$ cat config.mk
export PLATFORM = asap7
export DESIGN_NAME = vga_timing_ctrl
export DESIGN_NICKNAME = d
export VERILOG_FILES = /design/src/rtl/vga_timing_ctrl.sv
export SDC_FILE = /design/constraint.sdc
export NUM_CORES = 1
export LEC_CHECK = 0
export BUFFER_PORTS_ARGS = -buffer_cell BUFx2_ASAP7_75t_R
export CAP_MARGIN = 20
export CORE_ASPECT_RATIO = 0.5
export CORE_MARGIN = 1.5
export CORE_UTILIZATION = 25
export CORNER = TC
export CTS_CLUSTER_DIAMETER = 15
export DETAILED_ROUTE_END_ITERATION = 12
export PLACE_DENSITY = 0.52
export SLEW_MARGIN = 20
export SYNTH_ARGS = -nofsm -noshare
export SYNTH_HDL_FRONTEND = slang
export SYNTH_SLANG_ARGS = --single-unit
$ cat constraint.sdc
# times in ps, capacitances in fF
create_clock -name clk -period 530 [get_ports clk]
set_clock_uncertainty 20 [all_clocks]
set_input_delay 79.5 -clock clk [delete_from_list [all_inputs] [get_ports clk]]
set_output_delay 79.5 -clock clk [all_outputs]
set_load 2 [all_outputs]
$ cat src/rtl/vga_timing_ctrl.sv
// VGA raster timing generator: counters, pixel request, sync/blank/colour pipeline.
// Latency: counter state at cycle t reaches the vga_* pins at t+2; frame_start and pix_req are at t.
// Backpressure: none. The pixel source must return pix_rgb exactly one cycle after pix_req.
//
// Ports:
//   clk, nrst            pixel clock, asynchronous active-low reset
//   enable               level-sensitive run request; stopping always finishes the current frame
//   pix_req/pix_x/pix_y  pixel request and its coordinates (coordinates driven at all times)
//   pix_rgb              {r,g,b} returned by the source one cycle after pix_req
//   frame_start          one-cycle pulse at hcnt=0, vcnt=0 while running
//   running              high while the raster is counting (RUN or STOPPING)
//   vga_hs/vga_vs        active-low syncs
//   vga_blank_n          high on visible pixels
//   vga_sync_n           tied low
//   vga_r/vga_g/vga_b    colour, forced to zero outside the visible area
module vga_timing_ctrl #(
    parameter int HDISP  = 640,
    parameter int HFP    = 16,
    parameter int HPULSE = 96,
    parameter int HBP    = 48,
    parameter int VDISP  = 480,
    parameter int VFP    = 10,
    parameter int VPULSE = 2,
    parameter int VBP    = 33
) (
    input  logic                                          clk,
    input  logic                                          nrst,
    input  logic                                          enable,
    output logic                                          pix_req,
    output logic [$clog2(HDISP+HFP+HPULSE+HBP)-1:0]       pix_x,
    output logic [$clog2(VDISP+VFP+VPULSE+VBP)-1:0]       pix_y,
    input  logic [23:0]                                   pix_rgb,
    output logic                                          frame_start,
    output logic                                          running,
    output logic                                          vga_hs,
    output logic                                          vga_vs,
    output logic                                          vga_blank_n,
    output logic                                          vga_sync_n,
    output logic [7:0]                                    vga_r,
    output logic [7:0]                                    vga_g,
    output logic [7:0]                                    vga_b
);

    localparam int HTOTAL = HDISP + HFP + HPULSE + HBP;
    localparam int VTOTAL = VDISP + VFP + VPULSE + VBP;
    localparam int HW     = $clog2(HTOTAL);
    localparam int VW     = $clog2(VTOTAL);

    localparam logic [HW-1:0] H_LAST = HW'(HTOTAL - 1);
    localparam logic [VW-1:0] V_LAST = VW'(VTOTAL - 1);

    // Region edges compared as int so a zero-width back porch cannot overflow the counter width.
    localparam int HS_BEG = HDISP + HFP;
    localparam int HS_END = HDISP + HFP + HPULSE;
    localparam int VS_BEG = VDISP + VFP;
    localparam int VS_END = VDISP + VFP + VPULSE;

    localparam logic [1:0] ST_IDLE = 2'd0;
    localparam logic [1:0] ST_RUN  = 2'd1;
    localparam logic [1:0] ST_STOP = 2'd2;

    logic [1:0]    state_q, state_d;
    logic [HW-1:0] hcnt_q, hcnt_d;
    logic [VW-1:0] vcnt_q, vcnt_d;

    logic          active;
    logic          h_last, v_last, frame_last;
    logic          h_vis, v_vis, h_sync, v_sync;

    // Stage 1 and stage 2 pipeline registers.
    logic          hs_d1_q, vs_d1_q, vis_d1_q;
    logic          vga_hs_q, vga_vs_q, vga_blank_n_q;
    logic [23:0]   vga_rgb_q;

    assign active     = (state_q != ST_IDLE);
    assign h_last     = (hcnt_q == H_LAST);
    assign v_last     = (vcnt_q == V_LAST);
    assign frame_last = h_last && v_last;

    assign h_vis  = (int'(hcnt_q) < HDISP);
    assign v_vis  = (int'(vcnt_q) < VDISP);
    assign h_sync = (int'(hcnt_q) >= HS_BEG) && (int'(hcnt_q) < HS_END);
    assign v_sync = (int'(vcnt_q) >= VS_BEG) && (int'(vcnt_q) < VS_END);

    // A run request seen in STOPPING wins over the end of frame, so the
    // raster simply keeps going without a gap.
    always_comb begin
        state_d = state_q;
        case (state_q)
            ST_IDLE: if (enable) state_d = ST_RUN;
            ST_RUN:  if (!enable) state_d = ST_STOP;
            ST_STOP: begin
                if (enable) begin
                    state_d = ST_RUN;
                end else if (frame_last) begin
                    state_d = ST_IDLE;
                end
            end
            default: state_d = ST_IDLE;
        endcase
    end

    // Counters sit at 0 in IDLE so the first RUN cycle is always (0,0).
    // Leaving STOPPING happens on the wrap cycle, so the counters land on 0 anyway.
    always_comb begin
        hcnt_d = '0;
        vcnt_d = '0;
        if (active) begin
            if (h_last) begin
                hcnt_d = '0;
                vcnt_d = v_last ? '0 : vcnt_q + VW'(1);
            end else begin
                hcnt_d = hcnt_q + HW'(1);
                vcnt_d = vcnt_q;
            end
        end
    end

    always_ff @(posedge clk or negedge nrst) begin
        if (!nrst) begin
            state_q <= ST_IDLE;
            hcnt_q  <= '0;
            vcnt_q  <= '0;
        end else begin
            state_q <= state_d;
            hcnt_q  <= hcnt_d;
            vcnt_q  <= vcnt_d;
        end
    end

    // Stage 0: request and coordinates straight from the counters.
    assign pix_req     = active && h_vis && v_vis;
    assign pix_x       = hcnt_q;
    assign pix_y       = vcnt_q;
    assign frame_start = (state_q == ST_RUN) && (hcnt_q == '0) && (vcnt_q == '0);
    assign running     = active;

    // Stage 1 delays the timing flags by one cycle to meet pix_rgb;
    // stage 2 registers the pins with colour masked outside the visible area.
    always_ff @(posedge clk or negedge nrst) begin
        if (!nrst) begin
            hs_d1_q       <= 1'b0;
            vs_d1_q       <= 1'b0;
            vis_d1_q      <= 1'b0;
            vga_hs_q      <= 1'b1;
            vga_vs_q      <= 1'b1;
            vga_blank_n_q <= 1'b0;
            vga_rgb_q     <= '0;
        end else begin
            hs_d1_q       <= active && h_sync;
            vs_d1_q       <= active && v_sync;
            vis_d1_q      <= pix_req;
            vga_hs_q      <= ~hs_d1_q;
            vga_vs_q      <= ~vs_d1_q;
            vga_blank_n_q <= vis_d1_q;
            vga_rgb_q     <= vis_d1_q ? pix_rgb : 24'h0;
        end
    end

    assign vga_hs      = vga_hs_q;
    assign vga_vs      = vga_vs_q;
    assign vga_blank_n = vga_blank_n_q;
    assign vga_sync_n  = 1'b0;
    assign vga_r       = vga_rgb_q[23:16];
    assign vga_g       = vga_rgb_q[15:8];
    assign vga_b       = vga_rgb_q[7:0];

endmodule
======== Word-level counts from Yosys, hierarchy flattened ========
Cells that the tools add are included.
word-level totals
  output and inout bits ................... 51
  register bits after elaboration ......... 52
  word-level logic and storage cells ...... 53
cells by class
  muxes and demuxes ....................... 11
  reduce and logical (&&, ||, !) cells .... 14
  add/subtract/negate cells ............... 2
  magnitude comparators ................... 6
  eq/ne operators ......................... 8
  bitwise logic cells ..................... 2
operators with widths
  kind                                                    count
  two-way mux 10 bit                                      5
  two-way mux 24 bit                                      1
  adder 10 x 1 -> 10 bit (second input constant)          2
  equality test 10 bit (second input constant)            2
  zero test 10 bit                                        2
  < comparator 10 bit (second input constant)             2
  < comparator 10 x 9 -> 1 bit (second input constant)    2
  >= comparator 10 bit (second input constant)            1
  >= comparator 10 x 9 -> 1 bit (second input constant)   1
  logical AND 1 bit                                       9
  two-way mux 2 bit                                       4
  case mux 2 bit (3 select lines)                         1
  inequality test 2 bit (second input constant)           2
  inequality test 3 bit (second input constant)           1
  AND reduction 3 bit                                     1
  equality test 2 x 1 -> 1 bit (second input constant)    1
  equality test 2 bit (second input constant)             1
  zero test 2 bit                                         1
  inequality test 2 x 1 -> 1 bit (second input constant)  1
  inverter 1 bit                                          2
  nonzero test 2 bit                                      1

======== Depth between registers and ports, before layout ========
Gate-level depths: netlist of the first run.
  depth after elaboration ................. 5
  mapped depth ............................ 5

======== Least setup slack after synthesis of the first run ========
Ideal clock, no wire load.
  path kind ............................... register to register
  start point ............................. register hcnt_q[0], in the netlist pix_x[0]
  end point ............................... register vcnt_q[6], in the netlist pix_y[6]
  slack ................................... 230.7 ps
  library setup time ...................... 27.6 ps
  clock period less this slack ............ 299.3 ps
  cell stages (with the launch flop) ...... 6
  arrival ................................. 251.7 ps
  required time ........................... 482.4 ps
  path through ............................ DFFASRHQNx1 > OR5x1 > BUFx6f > OR4x2 > OR3x1 > AOI22x1
between the ends
  cells in the longest elaborated chain, start to end .. 2
RTL lines
  item                                      line  RTL
  from (decl)                               63    logic [HW-1:0] hcnt_q, hcnt_d;
  from (signal assigned)                    126   hcnt_q <= hcnt_d;
  equality test 10 bit                      76    assign h_last = (hcnt_q == H_LAST);
  inequality test 2 x 1 -> 1 bit (no line)  -
  to (signal assigned)                      127   vcnt_q <= vcnt_d;
  to (decl)                                 64    logic [VW-1:0] vcnt_q, vcnt_d;
No other way between the ends.
A chain may end at the register's enable or synchronous reset.

======== Worst setup path in the final report of the first run ========
  start point ............................. register vcnt_q[3], in the netlist pix_y[3]
  end point ............................... output frame_start
between the ends
  cells in the longest elaborated chain, start to end .. 2
RTL lines
  item               line  RTL
  zero test 10 bit   135   assign frame_start = (state_q == ST_RUN) && (hcnt_q == '0) && (vcnt_q == '0);
  logical AND 1 bit  135
  to (decl)          33    output logic frame_start,
No other way between the ends.

==> out/metrics.cfg, run 1 <==
[worst_setup_path]
cpMostUsedCell=AND4x1
critPathMaxFanout=6
required_ps=431
crit_path_top_delay_cell=DFFASRHQNx1
critPathBufInv=1
cp-start-kind=flip-flop
r2r_start=pix_x[0]
regToRegEndpoint=pix_y[6]
r2r_cells=4
crit_arrival_ps=270
cpLargestDelayFamily=simple AND/OR/NAND/NOR gates
slowest_delay_ps=85
worstSetupPathType=reg2out
crit_chain=AND4x1, AND4x1, AND4x1, BUFx2
r2r_slack_ps=200
end_kind=primary output

[layout]
fin_area_um2=44.7
fin_util_pct=33.2
mostFrequentLayoutCell=BUFx2
antenna_cells=0
mostFrequentLayoutCells=78 x BUFx2, 52 x INVx1, 52 x DFFASRHQNx1, 52 x TIEHIx1, 32 x AND2x2
drive_gt1_share_pct=38.4
nFillCells=691
nNetsFinal=385
syn2layout_area_growth_pct=29.0

[clocking]
htree_levels=2
clk_pin_slew_ps=27
clock_sinks=52
hold_buffers=0
clock_latency_ps=58
cts_tree=built
clockRootBuffer=BUFx4
cts_buffers=5
clk_path_buf_depth=2
ctsResizeCount=0
cts_setup_buffers=0

[die]
die_area_um2=222
ios=78
core_area_um2=135
die_w_um=19.6
die_height_um=11.3
rows=30
initial_core_util_pct=25.7

[placement]
hpwlAfterDp_um=559
placed_area_um2=43.4
io_buffers=76
gp_congestion=0.533

[grt]
grt_pass1_wl_um=1170
grt_usage_pct=4.10
grt_overflow=0
grt_pass1_vias=2310
grt_max_degree=53

[logic_synthesis]
synth_cells=231
netlist.area_leader.share_pct=56.9
synth-seq-area-share_pct=56.9
yosysWarnings=1
async_flop_share_pct=100
yosys-top-cells-area=DFFASRHQNx1 57%, AND2x2 8.1%, INVx1 6.6%
syn_avg_cell_area_um2=0.150
synth_ff_type=DFFASRHQNx1
syn_area_um2=34.6
synth_largest_area_cell=DFFASRHQNx1
synth_seq_cells=52
post_synth_num_cell_types=33

[detailed_routing]
route.m3.wl_um=365
vias_per_cell=5.82
dr.pass1.iters=3
drt-initial-drc-count=58
m4_wirelength_um=56
via_count=2438
wl_m2_um=252
wl_per_cell_um=1.74
ant_nets=0
drc=0
drt-total-wl_um=731

[sta]
slew_violations=0
fin_crit_ps=370
slew_headroom_pct=49.4
timing.hold.ws_ps=3.59
setup-violations-final=0
rsz0062_at_grt=no
fmax_mhz=2700
setup-tns-final_ps=0
worst_slew_pin_slew_ps=162
hold_viol_final=0
finalCritPeriodShare_pct=69.8

[power]
pwr-share-seq_pct=46.3
intPower_uw=132
ir_drop_mv=1.07
swShare_pct=31.3
power_frac_clock_pct=32.5
total_leakage_power_uw=0.0311
p_per_area_nw_per_um2=4300
combPwrFrac_pct=21.1
total_power_uw=192
power_switching_uw=60.3

[run_status]
status=finished, final reports clean

[min_path]
hp-class=in2async

[flow_run]
cap_violations=0

==> cells in the mapped netlist (3+ instances only) <==
library cell and number:
DFFASRHQNx1 52, OR5x1 3, OR2x2 4, BUFx2 7, AO21x1 6, XNOR2x2 3
OAI21x1 6, AND2x2 32, NOR2x1 4, AND3x1 12, OA21x2 3, AND4x1 8
NAND2x1 4, OR3x1 9, INVx1 52
==> kinds of logic (layout without fill, tap and decap cells) <==
family | count (synthesis) | count (layout) | synth area share, %
AOI/OAI and AO/OA | 20 | 20 | 6.48
xor gates and xnor gates | 6 | 6 | 2.86
buffers and inverters | 63 | 140 | 9.30
DFF | 52 | 52 | 56.9
other | 2 | 53 | 0.253
and+or+nand+nor | 88 | 88 | 24.2
==> stage by stage <==
step	setup slack (ps)	instances
floorplan	231	282
global placement	203	409
detailed placement	201	409
CTS	158	417
global route	149	419
finish	160	419
==> final cells by class <==
cell class	instances	area, um^2	share of cell area [%]
tie cells	53	2.32	5.19
flip-flops and latches	52	19.7	44.1
repair buffers	79	6.12	13.7
inverters	53	2.33	5.22
multi-input cells	114	11.6	26.0
well taps	60	1.75	3.92
clock buffers	8	0.831	1.86
==> state kept, by name, summed over array words and instances, names as in the netlist <==
register     cells
vga_rgb_q       24
pix_x           10
pix_y           10
state_q          2
hs_d1_q          1
vga_blank_n      1
vga_hs           1
vga_vs           1
vis_d1_q         1
vs_d1_q          1
==> per-layer routing <==
| metal | global-route usage [%] | share of wire (%) | vias up |
|---|---|---|---|
| M7 | 0 | 0 | - |
| M6 | 0 | 0 | 0 |
| M5 | 1.96 | 7.8 | 0 |
| M4 | 1.71 | 7.7 | 72 |
| M3 | 8.52 | 50 | 122 |
| M2 | 7.83 | 34 | 1326 |
| M1 | - | - | 918 |
==> power groups by stage <==
stage / logic (uW) / registers [uW] / clock network [uW]
finish: 40.7 / 89.1 / 62.6
floorplan: 25.1 / 91.3 / 0
global route: 43.6 / 89.5 / 68.1
detailed placement: 40.3 / 91.8 / 0
CTS: 40.4 / 89.2 / 65.3
global placement: 40.4 / 91.7 / 0
==> worst max-delay path by stage <==
stage | from | end | depth (start not counted)
6_report | pix_y[3] | frame_start | 4
5_1_grt | pix_y[3] | frame_start | 4
4_1_cts | pix_y[3] | frame_start | 4
3_5_place_dp | pix_x[0] | pix_y[6] | 4
3_3_place_gp | pix_x[0] | pix_y[6] | 4
2_1_floorplan | pix_x[0] | pix_y[6] | 5
==> worst reg2reg max path, stage delays in order (launching register included) <==
cell,delay [ps]
DFFASRHQNx1,80
OR5x1,86
OR4x2,72
OR3x1,38
AOI22x1,15
Note: power is estimated with default switching activity, not from simulation.
==> inputs of run 2 (changes only) <==
--- a/config.mk
+++ b/config.mk
@@ -5,6 +5,7 @@
 export SDC_FILE = /design/constraint.sdc
 export NUM_CORES = 1
 export LEC_CHECK = 0
+export ABC_AREA = 1
 export BUFFER_PORTS_ARGS = -buffer_cell BUFx2_ASAP7_75t_R
 export CAP_MARGIN = 20
 export CORE_ASPECT_RATIO = 0.5
@@ -13,7 +14,7 @@
 export CORNER = TC
 export CTS_CLUSTER_DIAMETER = 15
 export DETAILED_ROUTE_END_ITERATION = 12
-export PLACE_DENSITY = 0.52
+export PLACE_DENSITY = 0.53
 export SLEW_MARGIN = 20
 export SYNTH_ARGS = -nofsm -noshare
 export SYNTH_HDL_FRONTEND = slang
==> constraint.sdc (replaced) <==
# times in ps, capacitances in fF
create_clock -name clk -period 320 [get_ports clk]
set_clock_uncertainty 20 [all_clocks]
set_input_delay 48 -clock clk [delete_from_list [all_inputs] [get_ports clk]]
set_output_delay 48 -clock clk [all_outputs]
set_load 2 [all_outputs]
==> run 2 against run 1 <==
Die area is 4.9% higher. Global-route usage is 0.26 points higher. First-iteration DRC count is 72% lower. Largest power group unchanged.
==> out/metrics.cfg, run 2 <==
[run_status]
status=finished, final reports clean

[detailed_routing]
drt-total-wl_um=814
dr.pass1.iters=2
vias_per_cell=5.27
wl_per_cell_um=1.55
via_count=2759
ant_nets=0
drc=0
drt-initial-drc-count=16

[sta]
slew_violations=0
fmax_mhz=3150
finalCritPeriodShare_pct=99.1
rsz0062_at_grt=yes
setup-violations-final=0
fin_crit_ps=317
timing.hold.ws_ps=7.34
slew_headroom_pct=72.6
hold_viol_final=0
worst_slew_pin_slew_ps=87.6

[layout]
nFillCells=753
nNetsFinal=488
mostFrequentLayoutCells=129 x BUFx2, 53 x INVx1, 52 x DFFASRHQNx1, 52 x TIEHIx1
largest_reg_flops=24
drive_gt1_share_pct=45.7
mostFrequentLayoutCell=BUFx2
fin_area_um2=52.9
antenna_cells=0
fin_util_pct=36.9
instances_no_fill=524
largest_register=vga_rgb_q
syn2layout_area_growth_pct=43.9

[worst_setup_path]
crit_arrival_ps=249
slowest_delay_ps=76
cp-start-kind=flip-flop
cpMostUsedCell=BUFx3
critPathMaxFanout=4
crit_path_top_delay_cell=DFFASRHQNx1
required_ps=252
end_kind=primary output
r2r_slack_ps=26
worstSetupPathType=reg2out
crit_chain=BUFx3, OR3x1, AND5x1, BUFx3

[power]
total_leakage_power_uw=0.0388
ir_drop_mv=1.86
p_per_area_nw_per_um2=6350

[logic_synthesis]
synth_cells=253
async_flop_share_pct=100
syn_avg_cell_area_um2=0.145
netlist.area_leader.share_pct=53.6
syn_area_um2=36.8
yosysWarnings=1
synth-seq-area-share_pct=53.6
synth_largest_area_cell=DFFASRHQNx1
yosysMostFrequentCell=INVx1
post_synth_num_cell_types=26
synth_seq_cells=52
ys_top_cells_by_count=54 x INVx1, 52 x DFFASRHQNx1, 27 x AND2x2, 27 x NAND2x1, 22 x NOR2x1
yosys-top-cells-area=DFFASRHQNx1 54%, AND2x2 6.4%, INVx1 6.4%
synth_ff_type=DFFASRHQNx1

[clocking]
clk_path_buf_depth=2
clockRootBuffer=BUFx4
clock_latency_ps=59
cts_tree=built
clk_pin_slew_ps=30
cts_buffers=5
clock_sinks=52
htree_levels=2

[die]
die_area_um2=233
initial_core_util_pct=25.7
die_height_um=11.6
rows=31
core_area_um2=143
die_w_um=20.2
ios=78

[min_path]
hp-class=in2reg

[flow_run]
cap_violations=0

[grt]
grt_usage_pct=4.36
grt_max_degree=21
grt_overflow=0
grt_pass1_wl_um=1320
grt_pass1_vias=2741

[placement]
io_buffers=76
placed_area_um2=46.5
hpwlAfterDp_um=619
dp.cells=443
gp_congestion=0.514

-- run 2: changes by cell type in the layout (fill, tap and decap cells not counted), sizes merged, moves of 4 or more --
cell,change
AND2,-5
AND4,-7
AOI21,+6
BUF,+74
INV,+7
NAND2,+25
NAND3,+6
NOR2,+24
OR2,-4
OR3,-5
OR4,-4
XNOR2,-5
-- run 2: through the flow --
step | setup WS, ps | setup TNS, ps | total power (uW)
floorplan | 56.6 | 0 | 198
global placement | 44.4 | 0 | 225
detailed placement | 41.4 | 0 | 226
CTS | 0.141 | 0 | 339
global route | -6.23 | -11.0 | 352
finish | 2.80 | 0 | 336
-- run 2: report_power, final --
part / total (uW) / switching [uW] / leakage, uW / internal, uW
combinational: 89.2 / 45.9 / 0.0297 / 43.3
clock: 100 / 64.8 / 0.000895 / 35.2
sequential: 147 / 5.25 / 0.00824 / 142
total: 336 / 116 / 0.0388 / 220
-- run 2: layout make-up --
cell class	count	area, um^2	area share (%)
Sequential cell	52	19.7	37.2
Multi-Input combinational cell	136	14.0	26.5
Timing Repair Buffer	155	11.7	22.1
Inverter	58	2.61	4.93
Tie cell	53	2.32	4.38
Tap cell	62	1.81	3.42
Clock buffer	6	0.583	1.10
Clock inverter	2	0.190	0.358
-- run 2: cells by family after synthesis --
kind of cell           Yosys count  share of synthesized area, %
AND/OR/NAND/NOR                112                          30.3
AO/OA/AOI/OAI                   20                          6.02
buffers and inverters           63                          8.08
XOR/XNOR                         4                          1.74
other                            2                         0.238
flip-flops                      52                          53.6
-- run 2: final timing paths --
check / startpoint / end / depth (start not counted)
setup / recovery: pix_x[7] / pix_req / 4
hold / removal: enable / state_q[1] / 4
setup reg to reg: pix_x[8] / pix_y[0] / 8
hold reg to reg: hs_d1_q / vga_hs / 0
max in group asynchronous: nrst / pix_y[8] / 5
min in group asynchronous: nrst / vga_hs / 4
-- run 2: what timing repair did --
item                                    in CTS  in global routing
pin swaps                                    3                  4
resized for setup                            1                  2
endpoints found under the setup margin       2                  3
hold buffers                                54                  0
setup buffers                               14                  5
hold endpoints to repair                    46                  0
-- run 2: per-layer routing --
metal	global-route usage (%)	vias up	routed length, um
M1	-	1111	-
M2	9.68	1479	328
M3	8.65	119	385
M4	1.34	50	56
M5	1.57	0	44
M6	0	0	0
M7	0	-	0
-- run 2: worst max-delay path, delay by kind of cell, from the launching register on --
| family | cells | cell delay, ps |
|---|---|---|
| buffers and inverters | 2 | 52 |
| AND/OR/NAND/NOR | 2 | 60 |
| flip-flops | 1 | 76 |
==> inputs of run 3 (changes only) <==
--- a/config.mk
+++ b/config.mk
@@ -5,7 +5,6 @@
 export SDC_FILE = /design/constraint.sdc
 export NUM_CORES = 1
 export LEC_CHECK = 0
-export ABC_AREA = 1
 export BUFFER_PORTS_ARGS = -buffer_cell BUFx2_ASAP7_75t_R
 export CAP_MARGIN = 20
 export CORE_ASPECT_RATIO = 0.5
==> run 3 against run 2 <==
The flow now finishes with violations (negative setup slack). Clock power is 5% higher. Critical endpoint is now frame_start. Register-to-register slack better by 5 ps. Design area is 5.6% lower. Clock-buffer cell count is 2 higher. Via count is 0.11% lower. Core utilization is 0.13 points higher. First-iteration DRC count is 88% higher. Highest routed layer unchanged. Largest cell class unchanged.
==> out/metrics.cfg, run 3 (synthesis gave the netlist of run 1 again) <==
[run_status]
status=complete, but fails checks
failed_checks=negative setup slack

[layout]
mostFrequentLayoutCell=BUFx2
nFillCells=691
syn2layout_area_growth_pct=44.2
drive_gt1_share_pct=48.7
fin_util_pct=37.1
mostFrequentLayoutCells=123 x BUFx2, 52 x INVx1, 52 x DFFASRHQNx1, 52 x TIEHIx1, 32 x AND2x2
antenna_cells=0
nNetsFinal=455
fin_area_um2=50.0
largest_reg_flops=24
largest_register=vga_rgb_q
instances_no_fill=489

[detailed_routing]
ant_nets=0
wl_per_cell_um=1.68
drt-total-wl_um=823
drt-initial-drc-count=30
dr.pass1.iters=2
drc=0
via_count=2756
vias_per_cell=5.64

[placement]
hpwlAfterDp_um=616
gp_congestion=0.534
placed_area_um2=44.8
io_buffers=76
dp.cells=425

[worst_setup_path]
end_kind=primary output
worstSetupPathType=reg2out
crit_arrival_ps=254
required_ps=252
critPathMaxFanout=2
cp-start-kind=flip-flop

[clocking]
cts_tree=built
clk_path_buf_depth=2
cts_buffers=5
clockRootBuffer=BUFx4
clk_pin_slew_ps=29
htree_levels=2
clock_latency_ps=59
clock_sinks=52

[die]
initial_core_util_pct=25.7
ios=78
rows=30
core_area_um2=135
die_w_um=19.6
die_area_um2=222
die_height_um=11.3

[grt]
grt_pass1_vias=2579
grt_pass1_wl_um=1260
grt_overflow=0
grt_max_degree=28
grt_usage_pct=4.46

[min_path]
hp-class=in2reg

[sta]
rsz0062_at_grt=yes
fin_crit_ps=322
slew_violations=0
setup_ws_ps=-2.12
setup-violations-final=1
timing.hold.ws_ps=3.28
setup-tns-final_ps=-2.12
worst_slew_pin_slew_ps=130
slew_headroom_pct=59.4
finalCritPeriodShare_pct=101
fmax_mhz=3100
hold_viol_final=0

[power]
ir_drop_mv=2.16
p_per_area_nw_per_um2=6710
total_leakage_power_uw=0.0381

[flow_run]
cap_violations=0

## run 3: cell count changes in the layout (fill, tap and decap cells not counted), moves of 4 or more
cell | previous run | this run
NAND2x1 | 27 | 3
NOR2x1 | 22 | 4
OR2x2 | 0 | 4
BUFx2 | 129 | 123
NOR2x2 | 6 | 0
OR3x1 | 4 | 9
AND4x1 | 3 | 8
INVx2 | 5 | 1
AOI21x1 | 6 | 0
AND2x2 | 27 | 32
NAND3x1 | 7 | 2
## run 3: critical path, stage by stage, from the launching register on
cell	delay, ps
DFFASRHQNx1	63
BUFx3	22
AND4x2	37
AND2x2	22
AND4x1	30
BUFx3	21
## run 3: path summary, 6_finish.rpt
| kind | startpoint | end | slack [ps] | depth (start not counted) |
|---|---|---|---|---|
| max | pix_y[1] | frame_start | -2 | 5 |
| min | pix_rgb[15] | vga_rgb_q[15] | 3 | 3 |
| max reg2reg | pix_x[2] | pix_x[9] | 31 | 5 |
| min reg2reg | vs_d1_q | vga_vs | 20 | 0 |
| max in group asynchronous | nrst | vga_rgb_q[0] | 179 | 4 |
| min in group asynchronous | nrst | vga_rgb_q[6] | 13 | 3 |
## run 3: report_power, final
group          internal, uW  total [uW]  switching (uW)
registers               141         146            4.71
clock network          45.1         105            59.7
logic                  43.8        84.6            40.7
total                   230         335             105
## run 3: timing repair
item	4_1_cts	5_1_grt
endpoints found under the hold margin	49	20
hold buffers	27	19
setup buffers	9	5
gates cloned	0	0
endpoints found under the setup margin	3	3
gates resized for setup	2	0
pin swaps	1	3
## run 3: cell type report
cell class / count / area [um^2] / area share, %
multi-input cells: 114 / 11.7 / 23.4
repair buffers: 149 / 11.3 / 22.7
flip-flops and latches: 52 / 19.7 / 39.5
tie cells: 53 / 2.32 / 4.64
well taps: 60 / 1.75 / 3.50
clock buffers: 8 / 0.831 / 1.66
inverters: 53 / 2.33 / 4.67
## run 3: per-stage QoR
stage          setup WS, ps  total power (uW)
6_report              -2.12               335
3_3_place_gp           37.4               223
2_1_floorplan          20.7               193
3_5_place_dp           35.7               223
4_1_cts               -8.26               334
5_1_grt               -9.26               349
## run 3: routing by layer
metal	track usage [%]	routed length (um)	vias up	part of all wire [%]
M2	8.05	270	1482	33
M3	10.3	443	146	54
M1	-	-	1059	-
M5	1.89	61	0	7.4
M4	1.38	48	69	5.8
M6	0	0	0	0
M7	0	0	-	0
